===== src/rtl/fir_decimator.sv =====
// Integrate-and-dump decimator for the fir output stream: sums DECIM samples,
// rounds/scales/saturates the sum and queues results in a small output FIFO.
module fir_decimator #(
  parameter int IN_W  = 16,
  parameter int OUT_W = 8,
  parameter int DECIM = 4,
  parameter int SHIFT = 2,
  parameter int DEPTH = 4
) (
  input  logic                    clock,
  input  logic                    reset,
  input  logic                    in_valid,
  input  logic signed [IN_W-1:0]  in_data,
  output logic                    out_valid,
  input  logic                    out_ready,
  output logic signed [OUT_W-1:0] out_data,
  output logic                    drop,
  output logic                    sat
);

  localparam int ACC_W = IN_W + $clog2(DECIM);
  localparam int SUM_W = ACC_W + 1;
  localparam int PH_W  = $clog2(DECIM);
  localparam int PTR_W = $clog2(DEPTH);
  localparam int CNT_W = PTR_W + 1;

  // Half an output LSB, or zero when no shift is applied.
  localparam logic signed [SUM_W-1:0] RND     = (SUM_W'(1) << SHIFT) >> 1;
  localparam logic signed [SUM_W-1:0] SAT_MAX = {{(SUM_W-OUT_W+1){1'b0}}, {(OUT_W-1){1'b1}}};
  localparam logic signed [SUM_W-1:0] SAT_MIN = ~SAT_MAX;

  logic signed [ACC_W-1:0]  acc;
  logic signed [ACC_W-1:0]  acc_sum;
  logic        [PH_W-1:0]   phase;
  logic                     phase_last;
  logic signed [ACC_W-1:0]  dump;
  logic                     dump_valid;

  logic signed [SUM_W-1:0]  rounded;
  logic signed [SUM_W-1:0]  shifted;
  logic signed [OUT_W-1:0]  scaled;
  logic                     clamp;

  logic        [OUT_W-1:0]  mem [DEPTH];
  logic        [PTR_W-1:0]  rd_ptr;
  logic        [PTR_W-1:0]  wr_ptr;
  logic        [CNT_W-1:0]  count;
  logic                     full;
  logic                     do_read;
  logic                     do_write;

  assign acc_sum    = acc + {{(ACC_W-IN_W){in_data[IN_W-1]}}, in_data};
  assign phase_last = (phase == PH_W'(DECIM - 1));

  always_ff @(posedge clock or negedge reset) begin
    if (!reset) begin
      acc        <= '0;
      phase      <= '0;
      dump       <= '0;
      dump_valid <= 1'b0;
    end else begin
      dump_valid <= 1'b0;
      if (in_valid) begin
        if (phase_last) begin
          dump       <= acc_sum;
          dump_valid <= 1'b1;
          acc        <= '0;
          phase      <= '0;
        end else begin
          acc   <= acc_sum;
          phase <= phase + PH_W'(1);
        end
      end
    end
  end

  // One extra bit keeps the rounding add free of overflow before the shift.
  always_comb begin
    rounded = {dump[ACC_W-1], dump} + RND;
    shifted = rounded >>> SHIFT;
    clamp   = 1'b0;
    scaled  = shifted[OUT_W-1:0];
    if (shifted > SAT_MAX) begin
      scaled = {1'b0, {(OUT_W-1){1'b1}}};
      clamp  = 1'b1;
    end else if (shifted < SAT_MIN) begin
      scaled = {1'b1, {(OUT_W-1){1'b0}}};
      clamp  = 1'b1;
    end
  end

  assign out_valid = (count != '0);
  assign out_data  = out_valid ? mem[rd_ptr] : '0;
  assign full      = (count == CNT_W'(DEPTH));
  assign do_read   = out_valid & out_ready;
  assign do_write  = dump_valid & (~full | do_read);

  always_ff @(posedge clock) begin
    if (do_write) begin
      mem[wr_ptr] <= scaled;
    end
  end

  // A read in the same cycle frees the slot, so a full FIFO still accepts.
  always_ff @(posedge clock or negedge reset) begin
    if (!reset) begin
      rd_ptr <= '0;
      wr_ptr <= '0;
      count  <= '0;
      drop   <= 1'b0;
      sat    <= 1'b0;
    end else begin
      if (do_write) begin
        wr_ptr <= wr_ptr + PTR_W'(1);
      end
      if (do_read) begin
        rd_ptr <= rd_ptr + PTR_W'(1);
      end
      case ({do_write, do_read})
        2'b10:   count <= count + CNT_W'(1);
        2'b01:   count <= count - CNT_W'(1);
        default: count <= count;
      endcase
      drop <= dump_valid & ~do_write;
      if (dump_valid && clamp) begin
        sat <= 1'b1;
      end
    end
  end

endmodule


===== config.mk =====
export PLATFORM = asap7
export DESIGN_NAME = fir_decimator
export DESIGN_NICKNAME = d
export VERILOG_FILES = /design/src/rtl/fir_decimator.sv
export SDC_FILE = /design/constraint.sdc
export NUM_CORES = 1
export LEC_CHECK = 0
export ABC_AREA = 1
export ABC_CLOCK_PERIOD_IN_PS = 250
export BUFFER_PORTS_ARGS = -buffer_cell BUFx3_ASAP7_75t_R
export CAP_MARGIN = 20
export CORE_MARGIN = 1
export CORE_UTILIZATION = 55
export CORNER = BC
export CTS_BUF_LIST = BUFx2_ASAP7_75t_R
export CTS_CLUSTER_SIZE = 16
export DETAILED_ROUTE_END_ITERATION = 16
export GPL_ROUTABILITY_DRIVEN = 0
export PLACE_DENSITY = 0.78
export SYNTH_ARGS = -nofsm -noshare
export SYNTH_HDL_FRONTEND = slang
export SYNTH_SLANG_ARGS = --single-unit

===== constraint.sdc =====
# times in ps, capacitances in fF
create_clock -name clock -period 250 [get_ports clock]
set_input_delay 62.5 -clock clock [delete_from_list [all_inputs] [get_ports clock]]
set_output_delay 62.5 -clock clock [all_outputs]
set_load 1 [all_outputs]

---- Word-level counts from Yosys, hierarchy flattened ----
Memory sizes are Yosys's and may differ from the RTL's.
Cells that the tools add are included.
Widths: inputs -> output; s select.
cells by class
  divide/modulo/power cells ............... 0
  shifts and indexed selects .............. 0
  order comparisons ....................... 2
  add/sub/neg operators ................... 7
  reduce and logical (&&, ||, !) cells .... 4
  equal/unequal tests ..................... 4
  mux-type cells .......................... 12
  multipliers ............................. 0
  bitwise logic cells ..................... 6
operator list
  cell                   number
  $mux 8                 3
  $add 18x3->19 const B  1
  $add 18x18->18         1
  $mux 18                1
  $gt 17x8->1 const B    1
  $lt 17x8->1 const B    1
  $add 2x1->2 const B    3
  $mux 1                 6
  $pmux 3 s2             1
  $eq 2x2->1 const B     2
  $add 3x1->3 const B    1
  $and 1x1->1            3
  $eq 3x3->1 const B     1
  $reduce_bool 3->1      1
  $sub 3x1->3 const B    1
  $eq 2x1->1 const B     1
  $mux 2                 1
  $not 1->1              2
  $reduce_and 2->1       1
  $reduce_bool 2->1      1
  $logic_and 1x1->1      1
  $or 1x1->1             1
storage, ports and cells
  memories kept ........................... 1
  input bits .............................. 20
  bits in latches ......................... 0
  bits in registers ....................... 48
  bits in read-only memories .............. 0
  memory bits (writable) .................. 32
memory list
  name  words  width  rd ports  clocked after Yosys merged registers in  wr ports  RTL line  source
  mem   4      8      1         0                                        1         44        logic [OUT_W-1:0] mem [DEPTH];

---- Depth between registers and ports, before layout ----
Gate-level depths: netlist (run 1).
  depth after elaboration ................. 6
  mapped depth ............................ 13
  gate-level depth less buffers ........... 12

---- Worst setup path after synthesis (run 1) ----
OpenSTA, ideal clock, no wires.
  path type ............................... register to register
  start ................................... register dump[1]
  end ..................................... register sat
  stages on the path, launching flop included .. 13
  clock period less this slack ............ 256.7 ps
  buffers on the path ..................... 2
  path slack .............................. -6.7 ps
  data arrival time ....................... 241.5 ps
  cells stage by stage .................... DFFASRHQNx1 > NOR2x1 > NAND2x2 > NOR2x1 > AND2x2 > XOR2x2 > NAND2x1 > OAI21x1 > NAND2x1 > BUFx6f > BUFx6f > OAI21x1 > NAND2x1
on the way
  longest elaborated chain between the ends .. 5
  elaborated cells on any way between the ends .. 6
  classes of those cells .................. add/sub: 1; order compare: 2; mux: 2; reduce/logical: 1
ends and longest elaborated chain
  what                    RTL line  source
  from (decl)             36        logic signed [ACC_W-1:0] dump;
  from (signal assigned)  65        dump <= acc_sum;
  $add 18x3->19 *         79        rounded = {dump[ACC_W-1], dump} + RND;
  $lt 17x8->1             86        end else if (shifted < SAT_MIN) begin
  $mux 1                  86
  $mux 1 *                83        if (shifted > SAT_MAX) begin
  $logic_and 1x1->1 *     125       if (dump_valid && clamp) begin
  to (signal assigned)    111       sat <= 1'b0;
  to (signal assigned)    126       sat <= 1'b1;
  to (decl)               18        output logic sat
Mark *: on every way between the ends. The rest lies on a longest branch, timed or not.
A chain may end at the register's enable or synchronous reset.

---- Worst setup path in the final report (run 1) ----
  start ................................... register rd_ptr[1]
  end ..................................... output out_data[5]
on the way
  longest elaborated chain between the ends .. 2
ends and longest elaborated chain
  what                    RTL line  source
  from (decl)             45        logic [PTR_W-1:0] rd_ptr;
  from (signal assigned)  117       rd_ptr <= rd_ptr + PTR_W'(1);
  $mem_v2 4x8             -
  $mux 8                  93        assign out_data = out_valid ? mem[rd_ptr] : '0;
  to (decl)               16        output logic signed [OUT_W-1:0] out_data,
No other way between the ends.

==> results.toml, run 1 <==
[placement]
dpl_cell_area_um2 = 84.17
portBuffers = 30
dp_hpwl_mm = 1.004

[critical_path]
worst_ep_required_time_ps = 188
worstPathArrival_ps = 187
crit_slowest_cell = "DFFASRHQNx1"
cp-start-kind = "flip-flop"
r2r_start = "dump[3]"
cp-end-kind = "primary output"
max_stage_delay_ps = 47
cp_cell_sequence = "BUFx6f > BUFx6f > AO21x1 > AO21x1 > AOI21x1 > BUFx3"
critPathTopFamily = "flip-flops"
critPathMaxFanout = 7
r2r_setup_slack_ps = 10
crit_buf_inv = 3
ff2ff_path_depth = 11
reg2reg_to = "mem[2][1]"
path_class = "flip-flop to primary output"

[sta]
hold_viol_final = 0
fin_skew_ps = 4.290
finalSetupViolCount = 0
timing.fmax_mhz = 4014
tightest_slew_ps = 138.5
rsz0062_at_grt = "yes"
relSlewSlack_pct = 56.71
min_period_over_period_pct = 99.66
hold_slack_ps = 11.90
slew_viol_final = 0
min_period_ps = 249.2

[global_routing]
grt_pass1_wl_mm = 2.188
grt_pass1_vias = 4942
use_m4_pct = 2.237
grt_max_degree = 48
top_usage_layer = "M3"
use_m2_pct = 18.60
grt_use_m3_pct = 19.09
grt.overflow.total = 0
track_usage_pct = 8.694

[clock_tree]
cts_hold_buf = 0
cts_sinks = 79
root_buffer = "BUFx2"
h-tree-depth = 3
cts_buffers = 9
cts_tree = "done"
path_clk_slew_ps = 33
cts_buffer_depth = 2
clk-insertion-delay-late_ps = 50

[synth]
synth_area_leaders = "DFFASRHQNx1 23%, DFFHQNx1 12%, AO21x1 9.9%, NOR2x1 9.1%, NAND2x1 7.9%"
syn_area_per_cell_um2 = 0.1277
synth_area_um2 = 76.21
ys.flop_type = "DFFASRHQNx1"
synth-async-reset-ratio_pct = 59.49
synth-warning-count = 1
synth_top_area_share_pct = 23.38
ys_ff_latch = 79
yosysMostFrequentCell = "AO21x1"
synth_common_cells = "86 x AO21x1, 79 x NOR2x1, 73 x INVx1, 69 x NAND2x1, 50 x OAI21x1"
netlist_instances = 597
seq_area_frac_synth_pct = 35.62
synth_cell_types = 28
yosysTopAreaCell = "DFFASRHQNx1"

[detailed_routing]
route.detailed.drc = 0
vias = 5046
ant_nets = 0
vias_per_cell = 6.387
wire_per_inst_um = 1.625
first_iter_violations = 39
postRouteWirelength_mm = 1.284
dr.pass1.iters = 3

[die]
die_y_um = 13.77
start_util_pct = 56.02
die-width_um = 13.77
ios = 31
core_um2 = 136.0
die_area_um2 = 189.6
rows = 43

[run]
drv_cap = 0

[cells_and_area]
finalInstanceArea_um2 = 86.52
syn2layout_area_growth_pct = 13.53
drive_gt1_share_pct = 23.58
antenna-diode-count = 0
nets = 720

[pwr]
p_per_area_nw_per_um2 = 40360
ir_worst_vdd_uv = 12050
leakage_uw = 0.04760

[min_path]
hold_path_class = "input pin to async pin"

[run_status]
outcome = "complete, no violations"
==> worst reg2reg max path: cells and delay by family, from the launching register on <==
kind                   cells  stage delay [ps]
AO/OA/AOI/OAI              2               27
flip-flops                 1               49
buffers and inverters      1               24
XOR/XNOR                   1               22
AND/OR/NAND/NOR            7              111
==> cell type report <==
| type | instances | area [um2] |
|---|---|---|
| Tie cell | 47 | 2.056 |
| Timing Repair Buffer | 67 | 6.269 |
| Clock inverter | 7 | 0.5832 |
| Timing Repair inverter | 1 | 0.05832 |
| Tap cell | 86 | 2.508 |
| Clock buffer | 9 | 0.6561 |
| Multi-Input combinational cell | 421 | 43.99 |
| Sequential cell | 79 | 27.15 |
| Inverter | 73 | 3.251 |
| Fill cell | 752 | 49.53 |
==> cells by family after synthesis <==
family	Yosys count	synth area share, %
compound gates	188	25.87
simple gates	182	21.18
buf+inv	96	6.600
flops	79	35.62
xor+xnor	47	9.891
fa+ha+maj	4	0.7844
other cells	1	0.05739
==> registers in the layout, indices dropped and copies added (netlist names) <==
register,flops
mem,32
acc,18
dump,17
count,3
phase,2
rd_ptr,2
wr_ptr,2
drop,1
dump_valid,1
sat,1
==> report_power, final <==
group | internal, uW | switching [uW]
Clock | 67.4 | 183
Sequential | 859 | 191
Combinational | 1060 | 1130
==> metal layers <==
layer,vias up,routed length [um],share of wire (%)
M1,2069,-,-
M2,2764,491,38
M3,186,692,54
M4,27,76,5.9
M5,0,23,1.8
M6,0,0,0
M7,-,0,0
==> placed cells by master, fill, tap and decap left out, drive strengths merged, types with 18 or more instances in the layout <==
cell type,instances
NAND2,70
BUF,76
AOI21,33
XOR2,29
AO21,86
DFFASRHQN,47
NOR2,79
OAI21,50
XNOR2,18
INV,81
AND2,21
DFFHQN,32
TIEHI,47
==> worst max path at each step <==
stage	start	to	slack [ps]	depth (start not counted)
after floorplan	dump[2]	mem[0][0]	-2	11
after global placement	in_data[0]	dump[12]	-0.5	13
after CTS	rd_ptr[1]	out_data[1]	-0.5	6
after detailed placement	dump[3]	mem[2][5]	-2	11
after global routing	rd_ptr[1]	out_data[2]	-9	6
final	rd_ptr[1]	out_data[5]	0.8	6
==> metrics by stage <==
step                      setup WS (ps)  power (uW)  setup TNS [ps]  instances  utilization (%)
after floorplan                  -1.971        2883          -55.69        643                -
after global placement          -0.4861        3170         -0.4861        765            61.87
after detailed placement         -2.332        3200          -30.29        765            61.87
after CTS                       -0.4619        3488         -0.6367        787            63.35
after global routing             -8.771        3627          -66.57        790            63.59
final                            0.8440        3492               0        790            63.59
==> timing repair <==
action	4_1_cts	5_1_grt
setup buffers	4	3
gates resized for setup	9	2
gates cloned	2	0
pin swaps	0	4
setup endpoints to repair	10	25
No activity file was read; power rests on OpenSTA's default activity.
==> run 2, diff against run 1 <==
Settings changed: CAP_MARGIN 20 to 10, RECOVER_POWER set to 100.
==> run 2 against run 1 <==
  * Core utilization fell by 0.11 points
  * Design area down 0.17%
  * Cell count stayed put
  * Wire length is the same
  * Worst hold slack improved by 15 ps
  * Register-to-register slack about the same
  * Critical path depth is the same
  * Sequential share of layout area is 0.053 points higher
  * Clock-buffer cell count is the same
  * Global-route usage stayed put
  * Combinational power about the same
  * Critical path type unchanged
  * Critical endpoint unchanged
  * Largest cell class unchanged
  * Largest power group unchanged
  * Highest routed layer unchanged
==> results.toml, run 2 (synthesis gave the netlist of run 1 again) <==
[sta]
slew_viol_final = 0
min_period_ps = 249.1
tightest_slew_ps = 180.1
finalSetupViolCount = 0
setup-tns-final_ps = 0
fin_skew_ps = 4.290
timing.fmax_mhz = 4014
min_period_over_period_pct = 99.66
hold_viol_final = 0
rsz0062_at_grt = "yes"
relSlewSlack_pct = 43.73

[detailed_routing]
dr.pass1.iters = 3
postRouteWirelength_mm = 1.284
wl_m4_um = 76
route.detailed.drc = 0
ant_nets = 0
vias = 5041
m2_length_um = 491
wire_per_inst_um = 1.625
vias_per_cell = 6.381
wl_m3_um = 692
first_iter_violations = 39

[clock_tree]
cts_buffer_depth = 2
cts_sinks = 79
cts_buffers = 9
cts_tree = "done"
h-tree-depth = 3
path_clk_slew_ps = 33
cts_hold_buf = 0
root_buffer = "BUFx2"
clk-insertion-delay-late_ps = 50

[placement]
placed_cells_incl_taps = 765
dp_hpwl_mm = 1.004
dpl_cell_area_um2 = 84.17
portBuffers = 30

[cells_and_area]
drive_gt1_share_pct = 23.58
largest_reg_flops = 32
fin_cells = 790
antenna-diode-count = 0
top_register = "mem"
reg.largest.list = "mem (32), acc (18), dump (17)"
nets = 720
layout_common_cells = "86 x AO21x1, 79 x NOR2x1, 70 x INVx1, 69 x NAND2x1, 51 x BUFx3"
finalInstanceArea_um2 = 86.37
final_common_cell = "AO21x1"
utilization_pct = 63.49
syn2layout_area_growth_pct = 13.33

[global_routing]
grt.overflow.total = 0
track_usage_pct = 8.694
grt_max_degree = 48
grt_pass1_wl_mm = 2.188
grt_pass1_vias = 4942

[critical_path]
worstPathArrival_ps = 187
r2r_setup_slack_ps = 10
crit_slowest_cell = "DFFASRHQNx1"
critPathMaxFanout = 7
path_class = "flip-flop to primary output"
critPathTopFamily = "flip-flops"
cp_cell_sequence = "BUFx6f > BUFx6f > AO21x1 > AO21x1 > AOI21x1 > BUFx3"
worst_ep_required_time_ps = 188
max_stage_delay_ps = 47
cp-end-kind = "primary output"
cp-start-kind = "flip-flop"
crit_buf_inv = 3

[die]
die_y_um = 13.77
die-width_um = 13.77
ios = 31
die_area_um2 = 189.6
rows = 43
core_um2 = 136.0
start_util_pct = 56.02

[run]
drv_cap = 0

[pwr]
finalPower_uw = 3484
leakage_uw = 0.04731
p_int_uw = 1977
switching_share_pct = 43.27
combPwrFrac_pct = 62.7
pwr-share-seq_pct = 30.1
p_per_area_nw_per_um2 = 40340
ir_worst_vdd_uv = 12000
pwr-share-clk_pct = 7.2
p_sw_uw = 1507

[run_status]
outcome = "complete, no violations"

[min_path]
hold_path_class = "input pin to async pin"
==> run 2: changes by cell type in the layout (fill, tap and decap cells not counted) <==
cell   change
BUFx2     +10
BUFx3     -10
==> run 2: path summary, 6_finish.rpt <==
path	startpoint	end	cells after the start
worst min register to register	sat	sat	1
worst max register to register	dump[3]	mem[2][1]	11
max in group asynchronous	reset	acc[0]	1
min in group clock	in_valid	acc[12]	2
worst min-delay path	reset	rd_ptr[0]	1
worst max-delay path	rd_ptr[1]	out_data[5]	6
==> run 2: timing repair <==
item / CTS / global route
resized for setup: 9 / 2
setup endpoints to repair: 10 / 25
setup buffers: 4 / 3
pin swaps: 0 / 4
cloned: 2 / 0
endpoints found under the hold margin: 0 / 0
==> run 2: area by class of cell <==
type	count	area (um2)
Fill cell	752	49.67
Multi-Input combinational cell	421	43.99
Sequential cell	79	27.15
Timing Repair Buffer	67	6.124
Inverter	73	3.251
Tap cell	86	2.508
Tie cell	47	2.056
Clock buffer	9	0.6561
Clock inverter	7	0.5832
Timing Repair inverter	1	0.05832
==> run 2: metal layers <==
metal	GRT usage (%)	part of all wire (%)	vias to the layer above
M1	-	-	2069
M2	18.60	38	2763
M3	19.09	54	182
M4	2.237	5.9	27
M5	2.140	1.8	0
M6	0	0	0
M7	0	0	-
==> run 2: power by group through the flow <==
stage,registers [uW],logic [uW],clock network [uW]
after global placement,1060,2110,0
after floorplan,1050,1830,0
after global routing,1060,2290,268
after detailed placement,1070,2130,0
final,1050,2180,251
after CTS,1050,2180,254
==> run 2: metrics by stage <==
stage               hold WS [ps]  setup WS, ps
floorplan                  35.92        -1.971
global placement           37.46       -0.4861
detailed placement         37.11        -2.332
CTS                        19.69       -0.4619
global route               26.74        -8.771
finish                     27.08        0.8501
